==> src/rtl/battle_pkg.sv <==
// Shared types and defaults for the battleship turn sequencer.
package battle_pkg;

    localparam int GRID_DEF       = 5;
    localparam int NUM_BARCOS_DEF = 5;

    typedef logic [2:0] coord_t;

    typedef enum logic [3:0] {
        IDLE,
        P_TURN,
        P_SHOOT,
        P_SINK,
        P_CHECK,
        PC_TURN,
        PC_SHOOT,
        PC_SINK,
        PC_CHECK,
        GAME_OVER
    } state_t;

    // True when the low n bits of mask are all set (n up to 32).
    function automatic logic mask_all_ones(input logic [31:0] mask, input int n);
        logic [31:0] full;
        full = (32'h1 << n) - 32'h1;
        if (n >= 32) full = '1;
        return (mask & full) == full;
    endfunction

endpackage

==> src/rtl/battle_turn_ctrl_turn_timer.sv <==
// Player-turn countdown: counts while enabled, flags the last allowed cycle.
module turn_timer #(
    parameter int TIMEOUT_CYC = 750000000
) (
    input  logic i_clk,
    input  logic i_rst,
    input  logic i_clear,
    input  logic i_en,
    output logic o_term
);

    localparam int W = $clog2(TIMEOUT_CYC + 1);
    localparam logic [W-1:0] TERM = W'(TIMEOUT_CYC - 1);

    logic [W-1:0] r_count;

    always_ff @(posedge i_clk or negedge i_rst) begin
        if (!i_rst) begin
            r_count <= '0;
        end else if (i_clear) begin
            r_count <= '0;
        end else if (i_en) begin
            r_count <= (r_count == TERM) ? '0 : r_count + W'(1);
        end
    end

    assign o_term = i_en && (r_count == TERM);

endmodule

==> src/rtl/battle_turn_ctrl.sv <==
// Battleship turn sequencer: alternates player/PC shots and detects game over.
// Optional macro HIT_REPEAT_EN: a hit gives the same side another shot.
module battle_turn_ctrl
    import battle_pkg::*;
#(
    parameter int NUM_BARCOS  = NUM_BARCOS_DEF,
    parameter int GRID        = GRID_DEF,
    parameter int TIMEOUT_CYC = 750000000
) (
    input  logic                  i_clk,
    input  logic                  i_rst,
    input  logic                  i_start,
    input  logic                  i_player_fire,
    input  coord_t                i_player_row,
    input  coord_t                i_player_col,
    input  coord_t                i_pc_row,
    input  coord_t                i_pc_col,
    input  logic                  i_cell_shot,
`ifdef HIT_REPEAT_EN
    input  logic                  i_cell_hit,
`endif
    input  logic [NUM_BARCOS-1:0] i_sunk_pc,
    input  logic [NUM_BARCOS-1:0] i_sunk_player,
    output coord_t                o_shot_row,
    output coord_t                o_shot_col,
    output logic                  o_shot_target,
    output logic                  o_shot_valid,
    output logic                  o_sunk_en,
    output logic                  o_turn,
    output logic                  o_timeout,
    output logic                  o_game_over,
    output logic                  o_winner
);

    localparam logic [3:0] GRID_L = 4'(GRID);

    state_t r_state, w_next;
    coord_t r_shot_row, r_shot_col;
    logic   r_shot_target, r_turn, r_winner;
    logic   w_p_accept, w_pc_accept, w_term, w_auto;
    logic   w_pc_won, w_player_won, w_repeat;

    assign w_p_accept  = (r_state == P_TURN) && i_player_fire && !i_cell_shot &&
                         ({1'b0, i_player_row} < GRID_L) && ({1'b0, i_player_col} < GRID_L);
    assign w_pc_accept = (r_state == PC_TURN) && !i_cell_shot &&
                         ({1'b0, i_pc_row} < GRID_L) && ({1'b0, i_pc_col} < GRID_L);
    assign w_auto       = w_term && !w_p_accept;
    assign w_pc_won     = mask_all_ones(32'(i_sunk_pc), NUM_BARCOS);
    assign w_player_won = mask_all_ones(32'(i_sunk_player), NUM_BARCOS);

`ifdef HIT_REPEAT_EN
    logic r_hit;
    assign w_repeat = r_hit;
`else
    assign w_repeat = 1'b0;
`endif

    turn_timer #(.TIMEOUT_CYC(TIMEOUT_CYC)) u_timer (
        .i_clk   (i_clk),
        .i_rst   (i_rst),
        .i_clear (r_state != P_TURN),
        .i_en    (r_state == P_TURN),
        .o_term  (w_term)
    );

    always_ff @(posedge i_clk or negedge i_rst) begin
        if (!i_rst) r_state <= IDLE;
        else        r_state <= w_next;
    end

    always_comb begin
        w_next = r_state;
        case (r_state)
            IDLE:      if (i_start) w_next = P_TURN;
            P_TURN:    if (w_p_accept || w_auto) w_next = P_SHOOT;
            P_SHOOT:   w_next = P_SINK;
            P_SINK:    w_next = P_CHECK;
            P_CHECK:   w_next = w_pc_won ? GAME_OVER : (w_repeat ? P_TURN : PC_TURN);
            PC_TURN:   if (w_pc_accept) w_next = PC_SHOOT;
            PC_SHOOT:  w_next = PC_SINK;
            PC_SINK:   w_next = PC_CHECK;
            PC_CHECK:  w_next = w_player_won ? GAME_OVER : (w_repeat ? PC_TURN : P_TURN);
            GAME_OVER: w_next = GAME_OVER;
            default:   w_next = IDLE;
        endcase
    end

    // While a side is choosing, the bus shows the live candidate so the board can answer cell_shot.
    always_comb begin
        o_shot_row    = r_shot_row;
        o_shot_col    = r_shot_col;
        o_shot_target = r_shot_target;
        o_shot_valid  = (r_state == P_SHOOT) || (r_state == PC_SHOOT);
        o_sunk_en     = (r_state == P_SINK)  || (r_state == PC_SINK);
        o_timeout     = w_auto;
        o_game_over   = (r_state == GAME_OVER);
        o_turn        = r_turn;
        o_winner      = r_winner;
        if (r_state == P_TURN) begin
            o_shot_row    = i_player_row;
            o_shot_col    = i_player_col;
            o_shot_target = 1'b0;
        end else if (r_state == PC_TURN) begin
            o_shot_row    = i_pc_row;
            o_shot_col    = i_pc_col;
            o_shot_target = 1'b1;
        end
    end

    always_ff @(posedge i_clk or negedge i_rst) begin
        if (!i_rst) begin
            r_shot_row    <= '0;
            r_shot_col    <= '0;
            r_shot_target <= 1'b0;
            r_turn        <= 1'b0;
            r_winner      <= 1'b0;
`ifdef HIT_REPEAT_EN
            r_hit         <= 1'b0;
`endif
        end else begin
            if (w_p_accept) begin
                r_shot_row    <= i_player_row;
                r_shot_col    <= i_player_col;
                r_shot_target <= 1'b0;
`ifdef HIT_REPEAT_EN
                r_hit         <= i_cell_hit;
`endif
            end else if (w_auto) begin
                r_shot_row    <= i_pc_row;
                r_shot_col    <= i_pc_col;
                r_shot_target <= 1'b0;
`ifdef HIT_REPEAT_EN
                // cell_hit describes the player's coordinate, not the auto-shot's
                r_hit         <= 1'b0;
`endif
            end else if (w_pc_accept) begin
                r_shot_row    <= i_pc_row;
                r_shot_col    <= i_pc_col;
                r_shot_target <= 1'b1;
`ifdef HIT_REPEAT_EN
                r_hit         <= i_cell_hit;
`endif
            end
            if (r_state == P_CHECK) begin
                if (w_pc_won)       r_winner <= 1'b0;
                else if (!w_repeat) r_turn   <= 1'b1;
            end
            if (r_state == PC_CHECK) begin
                if (w_player_won)   r_winner <= 1'b1;
                else if (!w_repeat) r_turn   <= 1'b0;
            end
        end
    end

endmodule

==> config.mk <==
export PLATFORM = ihp-sg13g2
export DESIGN_NAME = battle_turn_ctrl
export DESIGN_NICKNAME = d
export VERILOG_FILES = /design/src/rtl/battle_pkg.sv /design/src/rtl/battle_turn_ctrl_turn_timer.sv /design/src/rtl/battle_turn_ctrl.sv
export SDC_FILE = /design/constraint.sdc
export NUM_CORES = 1
export LEC_CHECK = 0
export ABC_AREA = 1
export BUFFER_PORTS_ARGS = -buffer_cell sg13g2_buf_4
export CORE_UTILIZATION = 50
export DETAILED_ROUTE_END_ITERATION = 8
export PLACE_DENSITY = 0.73
export SYNTH_ARGS = -nofsm -noshare
export SYNTH_HDL_FRONTEND = slang
export SYNTH_SLANG_ARGS = --single-unit
==> constraint.sdc <==
create_clock -name i_clk -period 2.2 [get_ports i_clk]
set_input_delay 0 -clock i_clk [delete_from_list [all_inputs] [get_ports i_clk]]
set_output_delay 0 -clock i_clk [all_outputs]
set_load 0.05 [all_outputs]
==> impl_metrics.yaml, run 1 <==
status:
  status: "completed"
critical_path:
  r2r-start: "u_timer.r_count[2]$_DFF_PN0_"
  max_stage_delay_ps: 250
  cp_num_cells: 12
  critPathTopFamily: "simple AND/OR/NAND/NOR gates"
  path_class: "flop to flop"
  setup.worst_path.end_class: "flop"
  crit_required_ps: 2310
  worst_path_max_delay_cell: "dfrbpq_1"
  path_buf_inv: 2
  crit_chain: "inv_8, nor3_2, nand4_1, buf_2, nor3_2, nand4_1, nor3_2, nand3_1, nor3_2, and2_1, nor2_1, nor2_2"
  crit_path_start: "u_timer.r_count[2]$_DFF_PN0_"
  cp.arrival_ps: 2010
  reg2reg_to: "u_timer.r_count[27]$_DFF_PN0_"
  cp-start-kind: "flop"
  path_max_fanout: 6
  reg2reg_setup_slack_ps: 310
  cpMostUsedCell: "nor3_2"
  rr_worst_depth: 12
  endpoint: "u_timer.r_count[27]$_DFF_PN0_"
yosys:
  synth_area_leaders: "dfrbpq_1 51%, nor2_1 7.9%, nand2_1 6.2%, nor3_1 5.5%, inv_1 5.0%"
  syn_inst: 285
  syn_area_um2: 4120
  yosysSeqAreaShare_pct: 51.2
  synth_warnings: 1
  ys.flop_type: "dfrbpq_1"
  syn_nets: 312
  synth_seq_cells: 43
  yosys.cell_types.count: 23
  synth.avg_cell_area_um2: 14.4
  synth_top_cell_by_area: "dfrbpq_1"
  synthTopCellsByCount: "45 x nor2_1, 43 x dfrbpq_1, 38 x inv_1"
  yosysMostFrequentCell: "nor2_1"
  synth_top_area_share_pct: 51.2
clocking:
  htreeDepth: 3
  root_buffer: "buf_4"
  cts_tree: "built"
  cts_max_path_buffers: 2
  cts_made_buffers: 9
  clk_pin_slew_ps: 50
  cts.repair.resized: 0
  clock-sinks: 43
  insertion_delay_ps: 230
pwr:
  intPower_uw: 1670
  p_comb_share_pct: 35.6
  p_leak_uw: 0.198
  p_per_area_nw_per_um2: 493
  power.share.switching_pct: 32.2
  ir_drop_uv: 3670
  seqPwrFrac_pct: 51.0
  clockPowerShare_pct: 13.4
  power.switching_uw: 793
floorplanning:
  core_um2: 7850
  rows: 23
  io_pins: 40
  fp.dieArea_um2: 15800
  n_tap_cell: 0
  fp.dieH_um: 126
  start_util_pct: 52.5
  dieWidth_um: 126
final_layout:
  final_nets: 377
  drive_above_1_share_pct: 16.4
  syn_to_final_growth_pct: 21.4
  n_fill_cell: 443
  n_antenna_cell: 0
timing:
  hold_violations: 0
  fin_crit_ps: 1890
  slew_headroom_pct: 87.7
  setup-tns-final_ps: 0
  setup_ws_ps: 308
  skew_ps: 6.51
  drv_fanout: 0
  final.period_utilization_pct: 86.0
  max_freq_ghz: 0.528
  maxSlewViolCount: 0
  rsz0062_at_grt: "false"
  tightest_slew_ps: 308
  setup_viol: 0
grt:
  grtUsagemetal3_pct: 9.88
  grt_pass1_vias: 2101
  grt_pass1_wl_mm: 12.7
  use_metal4_pct: 0
  grt_use_metal2_pct: 19.8
  gr-total-overflow: 0
  grt_max_degree: 9
  grt_busiest_layer: "Metal2"
  grt_use_total_pct: 7.10
  grt_antenna_before_repair: 0
drt:
  avgRoutedWirePerCell_um: 20.6
  drt-initial-drc-count: 82
  drtAntennaViolNets: 0
  drc_errors: 0
  via_count: 2010
  drt-total-wl_mm: 7.27
  viasPerCell: 5.69
  drtPass1Iterations: 7
placed_design:
  place_hpwl_mm: 5.79
  port_buffers: 39
  routabilityCongestion: 0.495
  post-place-ws_ps: 303
hold_path:
  hold_class: "input port to flop"
flow_run:
  maxCapViolations: 0
==> cells by family (layout without fill, tap and decap cells) <==
kind of cell | after synthesis | count (layout) | synth area share, %
AOI/OAI and AO/OA | 40 | 40 | 9.21
buffers and inverters | 47 | 115 | 6.88
and+or+nand+nor | 155 | 155 | 32.7
DFF | 43 | 43 | 51.2
==> flip-flops by register name (all words and copies together) (netlist names) <==
| register | cells |
|---|---|
| o_turn | 1 |
| o_winner | 1 |
| r_shot_col | 3 |
| r_shot_row | 3 |
| r_shot_target | 1 |
| r_state | 4 |
| u_timer.r_count | 30 |
==> worst min path at each step <==
stage	start	endpoint	cells past startpoint
after floorplan	i_rst	o_turn$_DFF_PN0_	0
after global placement	i_start	r_state[0]$_DFFE_PN0P_	3
after detailed placement	i_pc_col[0]	r_shot_col[0]$_DFFE_PN0P_	3
after CTS	i_pc_row[2]	r_shot_row[2]$_DFFE_PN0P_	5
after global routing	i_pc_row[2]	r_shot_row[2]$_DFFE_PN0P_	5
final	i_pc_row[2]	r_shot_row[2]$_DFFE_PN0P_	5
==> tightest hold or removal path, stage by stage <==
cell	delay (ps)
buf_4	60
nand2_1	40
o21ai_1	50
nand2_1	40
o21ai_1	40
==> placed cells by master (no fill, tap or decap), types with 2 or more instances in the layout <==
| master | synthesis | layout |
|---|---|---|
| a22oi_1 | 6 | 6 |
| nand2_1 | 35 | 35 |
| nor3_1 | 25 | 25 |
| nand2_2 | 2 | 2 |
| nand2b_1 | 3 | 3 |
| buf_4 | 0 | 48 |
| nor3_2 | 4 | 4 |
| inv_1 | 38 | 43 |
| nor2b_1 | 5 | 5 |
| o21ai_1 | 13 | 13 |
| and3_1 | 5 | 5 |
| and2_1 | 5 | 5 |
| a21oi_1 | 20 | 20 |
| dlygate4sd3_1 | 0 | 5 |
| nand3_1 | 10 | 10 |
| dfrbpq_1 | 43 | 43 |
| buf_1 | 8 | 17 |
| nand4_1 | 9 | 9 |
| nor4_1 | 4 | 4 |
| nor2_1 | 45 | 45 |
==> routing by layer <==
metal / vias to the layer above / routed length (um)
Metal5: - / 0
Metal1: 1115 / -
Metal4: 0 / 129
Metal3: 22 / 2860
Metal2: 873 / 4280
==> metrics by stage <==
| stage | util [%] | total power (uW) | cells | cell area (um^2) | hold WS [ps] |
|---|---|---|---|---|---|
| finish | 63.7 | 2460 | 353 | 5000 | 37.2 |
| global route | 63.7 | 2610 | 353 | 5000 | 22.6 |
| CTS | 63.5 | 2480 | 351 | 4980 | 22.2 |
| detailed placement | 60.4 | 2150 | 332 | 4740 | 225 |
| global placement | 60.4 | 2130 | 332 | 4740 | 223 |
| floorplan | - | 1820 | 285 | 4120 | 97.0 |
==> final cells by class <==
class	count	area [um^2]	share of cell area, %
flip-flops and latches	43	2110	42.2
multi-input cells	195	1730	34.6
clock inverters	5	27.2	0.545
inverters	39	225	4.50
clock buffers	9	131	2.61
repair buffers	62	780	15.6
==> power groups by stage <==
| stage | clock, uW | sequential, uW | combinational [uW] |
|---|---|---|---|
| floorplan | 0 | 1270 | 549 |
| global placement | 0 | 1270 | 865 |
| detailed placement | 0 | 1270 | 874 |
| CTS | 341 | 1260 | 886 |
| global route | 371 | 1260 | 974 |
| finish | 330 | 1260 | 876 |
==> timing repair <==
action / in CTS / in global routing
endpoints found under the setup margin: 0 / 1
endpoints found under the hold margin: 5 / 0
hold buffers: 5 / 0
setup buffers: 0 / 2
(Power assumes the default switching activity.)
==> inputs of run 2 (changes only) <==
--- a/config.mk
+++ b/config.mk
@@ -5,8 +5,8 @@
 export SDC_FILE = /design/constraint.sdc
 export NUM_CORES = 1
 export LEC_CHECK = 0
-export ABC_AREA = 1
 export BUFFER_PORTS_ARGS = -buffer_cell sg13g2_buf_4
+export CORE_MARGIN = 24
 export CORE_UTILIZATION = 50
 export DETAILED_ROUTE_END_ITERATION = 8
 export PLACE_DENSITY = 0.73
==> run 2 against run 1 <==
Effect of this change: sequential power down 17%; maximum frequency up 12%; final cell count down 7.9%; die area up 28%; via count down 0.45%; sequential share of layout area down 1.8 points; synthesized area up 8.0%; non-clock buffer count down 3; cell area up 4.6%; global-route usage down 1.5 points; hold slack worse by 0.73 ps; clock skew down 1.8 ps.
==> impl_metrics.yaml, run 2 <==
status:
  status: "completed"
clocking:
  root_buffer: "buf_4"
  clk_pin_slew_ps: 50
  cts_setup_buffers: 0
  cts_made_buffers: 9
  insertion_delay_ps: 230
  htreeDepth: 3
  cts_max_path_buffers: 2
  clock-sinks: 43
  cts_tree: "built"
yosys:
  yosysMostFrequentCell: "dfrbpq_1"
  synth_seq_cells: 43
  synth_area_leaders: "dfrbpq_1 47%, mux2_1 9.8%, xor2_1 7.2%, nor2_1 6.4%, nand4_1 4.2%"
  synth_warnings: 1
  synth.avg_cell_area_um2: 16.8
  ys.flop_type: "dfrbpq_1"
  syn_inst: 265
  yosys.cell_types.count: 25
  yosysSeqAreaShare_pct: 47.4
  synth_top_cell_by_area: "dfrbpq_1"
  synthTopCellsByCount: "43 x dfrbpq_1, 39 x nor2_1, 24 x mux2_1"
  syn_area_um2: 4450
  synth_top_area_share_pct: 47.4
  syn_nets: 292
final_layout:
  drive_above_1_share_pct: 15.1
  final_cell_mix: "48 x buf_4, 43 x dfrbpq_1, 39 x nor2_1, 24 x mux2_1, 22 x xor2_1"
  layout_commonest_cell: "buf_4"
  utilization_pct: 61.2
  multi_input_area_um2: 2200
  final_nets: 349
  n_antenna_cell: 0
  largest_reg_flops: 30
  reg_top3: "u_timer.r_count (30), r_state (4)"
  n_fill_cell: 454
  syn_to_final_growth_pct: 17.6
  top_register: "u_timer.r_count"
  seqCellArea_um2: 2110
timing:
  setup_viol: 0
  maxSlewViolCount: 0
  setup-tns-final_ps: 0
  fin_crit_ps: 1690
  skew_ps: 4.67
  rsz0062_at_grt: "false"
  max_freq_ghz: 0.593
  hold_violations: 0
  slew_headroom_pct: 86.1
  final.period_utilization_pct: 76.7
  tightest_slew_ps: 350
  drv_fanout: 0
drt:
  viasPerCell: 6.16
  avgRoutedWirePerCell_um: 24.3
  via_count: 2001
  drtPass1Iterations: 4
  drtAntennaViolNets: 0
  drt-initial-drc-count: 170
  drc_errors: 0
  drt-total-wl_mm: 7.91
critical_path:
  crit_required_ps: 2320
  setup.worst_path.end_class: "flop"
  cp-start-kind: "flop"
  max_stage_delay_ps: 350
  path_max_fanout: 6
  cpMostUsedCell: "nand4_1"
  path_class: "flop to flop"
  worst_path_max_delay_cell: "nor4_1"
  crit_chain: "nand4_1, nor4_1, nand4_1, nand3b_1, mux2_1"
  cp.arrival_ps: 1810
flow_run:
  maxCapViolations: 0
placed_design:
  place_hpwl_mm: 6.37
  routabilityCongestion: 0.508
  port_buffers: 39
grt:
  grt_max_degree: 9
  grt_use_total_pct: 5.63
  grt_pass1_vias: 2068
  grt_pass1_wl_mm: 12.7
  gr-total-overflow: 0
  grt_antenna_before_repair: 0
floorplanning:
  start_util_pct: 52.1
  n_tap_cell: 0
  fp.dieArea_um2: 20200
  fp.dieH_um: 142
  dieWidth_um: 142
  core_um2: 8530
  io_pins: 40
  rows: 24
pwr:
  p_per_area_nw_per_um2: 279
  p_leak_uw: 0.234
  ir_drop_uv: 2610
hold_path:
  hold_class: "input port to flop"
run 2: cell type report:
cell class	count	share of cell area, %
Inverter	8	0.833
Timing Repair Buffer	59	13.8
Sequential cell	43	40.3
Clock buffer	9	2.50
Multi-Input combinational cell	201	42.0
Clock inverter	5	0.521
run 2: worst max-delay path, delay by kind of cell (launching register included):
kind	cells	cell delay [ps]
and+or+nand+nor	4	1140
muxes	1	210
DFF	1	230
run 2: what timing repair did:
action / CTS / global route
hold endpoints to repair: 4 / 0
resized for setup: 0 / 0
hold buffers: 1 / 0
run 2: stage by stage:
step | hold WS (ps) | cell area (um^2) | power (uW) | setup WS (ps) | instances
after floorplan | 97.0 | 4450 | 1090 | 890 | 265
after global placement | 201 | 5050 | 1140 | 617 | 310
after detailed placement | 203 | 5050 | 1140 | 555 | 310
after CTS | 16.8 | 5230 | 1470 | 546 | 325
after global routing | 25.3 | 5230 | 1510 | 364 | 325
final | 36.5 | 5230 | 1460 | 512 | 325
run 2: kinds of logic (layout without fill, tap and decap cells):
logic type	after synthesis	after routing	synth area share, %
buf+inv	21	81	3.18
simple gates	126	126	25.8
compound gates	25	25	5.35
mux	24	24	9.80
xor+xnor	26	26	8.49
flops	43	43	47.4
run 2: final timing paths:
kind | end | cells after the start | slack (ps) | start
max | r_shot_col[0]$_DFFE_PN0P_ | 5 | 510 | u_timer.r_count[0]$_DFF_PN0_
min | r_state[0]$_DFFE_PN0P_ | 3 | 40 | i_start
max reg2reg | r_shot_col[0]$_DFFE_PN0P_ | 5 | 510 | u_timer.r_count[0]$_DFF_PN0_
min reg2reg | o_winner$_DFF_PN0_ | 2 | 320 | o_winner$_DFF_PN0_
max in group asynchronous | r_shot_row[2]$_DFFE_PN0P_ | 5 | 1170 | i_rst
min in group asynchronous | u_timer.r_count[24]$_DFF_PN0_ | 2 | 330 | i_rst
run 2: layer usage:
metal,GRT usage [%],routed length (um),up-vias
Metal5,0,0,-
Metal1,-,-,1075
Metal4,0,111,0
Metal2,14.3,4230,904
Metal3,8.82,3570,22
run 2: power by group:
group | switching [uW] | internal, uW
combinational | 33.9 | 41.2
clock | 173 | 157
sequential | 1.69 | 1050
==> inputs of run 3 (changes only) <==
==> constraint.sdc (replaced) <==
create_clock -name i_clk -period 1.6 [get_ports i_clk]
set_input_delay 0 -clock i_clk [delete_from_list [all_inputs] [get_ports i_clk]]
set_output_delay 0 -clock i_clk [all_outputs]
set_load 0.05 [all_outputs]
==> run 3 against run 2 <==
Effect of this change: combinational power grew 40%; highest routed layer unchanged; first-iteration DRC count shrank 31%; largest cell class unchanged; sequential share of layout area down 0.40 points.
==> impl_metrics.yaml, run 3 (synthesized netlist as in run 2, its figures left out) <==
status:
  status: "completed"
flow_run:
  maxCapViolations: 0
grt:
  grt_use_total_pct: 5.63
  grt_pass1_wl_mm: 12.8
  gr-total-overflow: 0
  grt_pass1_vias: 2085
  grt_antenna_before_repair: 0
  grt_max_degree: 9
clocking:
  cts_setup_buffers: 0
  insertion_delay_ps: 230
  cts_max_path_buffers: 2
  cts_tree: "built"
  htreeDepth: 3
  root_buffer: "buf_4"
  clock-sinks: 43
  cts_made_buffers: 9
  clk_pin_slew_ps: 50
placed_design:
  port_buffers: 39
  dpl.cell_count: 317
  routabilityCongestion: 0.507
  place_hpwl_mm: 6.53
drt:
  wl_metal4_um: 93
  avgRoutedWirePerCell_um: 24.3
  drc_errors: 0
  viasPerCell: 6.10
  drtAntennaViolNets: 0
  route.layer.metal2.wl_mm: 4.23
  routed.top_layer: "Metal4"
  drtPass1Iterations: 4
  via_count: 2024
  drt-initial-drc-count: 118
  drt-total-wl_mm: 8.07
  wl_metal3_mm: 3.74
timing:
  skew_ps: 7.18
  setup_viol: 0
  drv_fanout: 0
  tightest_slew_ps: 320
  rsz0062_at_grt: "false"
  slew_headroom_pct: 87.2
  hold_ws_ps: 33.2
  hold_violations: 0
  maxSlewViolCount: 0
  final.period_utilization_pct: 90.2
  setup-tns-final_ps: 0
  fin_crit_ps: 1440
  max_freq_ghz: 0.693
critical_path:
  critPathTopFamily: "simple AND/OR/NAND/NOR gates"
  cpMostUsedCell: "buf_1"
  crit_chain: "nand4_1, buf_1, nor3_2, buf_1, buf_1, nand3_1, xor2_1, nor2_1"
  cp-start-kind: "flop"
  path_max_fanout: 7
  crit_required_ps: 1700
  path_class: "flop to flop"
  max_stage_delay_ps: 230
  worst_path_max_delay_cell: "dfrbpq_1"
  cp.arrival_ps: 1550
  path_buf_inv: 3
  setup.worst_path.end_class: "flop"
floorplanning:
  io_pins: 40
  start_util_pct: 52.1
  fp.dieH_um: 142
  fp.dieArea_um2: 20200
  n_tap_cell: 0
  dieWidth_um: 142
  core_um2: 8530
  rows: 24
final_layout:
  drive_above_1_share_pct: 15.1
  largest_reg_flops: 30
  final_cell_count_no_fill: 332
  final_cell_mix: "48 x buf_4, 43 x dfrbpq_1, 39 x nor2_1, 25 x buf_1, 24 x mux2_1"
  n_antenna_cell: 0
  top_register: "u_timer.r_count"
  syn_to_final_growth_pct: 18.7
  final_nets: 356
  layout_commonest_cell: "buf_4"
  reg_top3: "u_timer.r_count (30), r_state (4)"
pwr:
  total_power_uw: 2020
  ir_drop_uv: 2820
  p_per_area_nw_per_um2: 382
  p_leak_uw: 0.231
hold_path:
  hold_class: "input port to flop"
==> run 3: cell count changes in the layout (fill, tap and decap cells not counted), sizes merged <==
cell,change
buf,+7
==> run 3: report_power, final <==
part	switching, uW	total (uW)	internal (uW)
clock	250	466	216
combinational	48.3	105	57.1
sequential	2.88	1450	1440
==> run 3: cell type report <==
| cell class | instances | area (um^2) |
|---|---|---|
| clock buffer | 9 | 131 |
| clock inverter | 5 | 27.2 |
| fill | 448 | 3260 |
| inverter | 8 | 43.5 |
| multi-input combinational | 201 | 2200 |
| sequential | 43 | 2110 |
| timing repair buffer | 66 | 773 |
==> run 3: tightest hold or removal path, delay by kind of cell <==
kind / cells / cell delay (ps)
buffers and inverters: 1 / 60
AOI/OAI and AO/OA: 1 / 90
and+or+nand+nor: 1 / 80
==> run 3: what timing repair did <==
action	in CTS	in global routing
gates resized for setup	0	0
setup endpoints to repair	0	0
hold endpoints to repair	4	0
hold buffers	1	0
==> run 3: worst paths after layout <==
check,from,end,slack (ps),depth (start not counted)
min in group asynchronous,i_rst,o_winner$_DFF_PN0_,340,2
max in group asynchronous,i_rst,u_timer.r_count[12]$_DFF_PN0_,750,4
worst max-delay path,u_timer.r_count[0]$_DFF_PN0_,u_timer.r_count[15]$_DFF_PN0_,160,8
worst max register to register,u_timer.r_count[0]$_DFF_PN0_,u_timer.r_count[15]$_DFF_PN0_,160,8
worst min-delay path,i_start,r_state[0]$_DFFE_PN0P_,30,3
worst min register to register,o_turn$_DFF_PN0_,o_turn$_DFF_PN0_,320,2
==> run 3: routing by layer <==
metal	global-route usage (%)	vias up
Metal3	9.19	24
Metal4	0	0
Metal2	13.8	912
Metal1	-	1088
Metal5	0	-
==> run 3: stage by stage <==
stage          utilization [%]  instance area [um^2]  setup slack [ps]
6_report                  61.8                  5280               157
3_5_place_dp              59.8                  5100               177
4_1_cts                   61.8                  5280               136
5_1_grt                   61.8                  5280              20.3
3_3_place_gp              59.8                  5100               167
2_1_floorplan                -                  4450               290
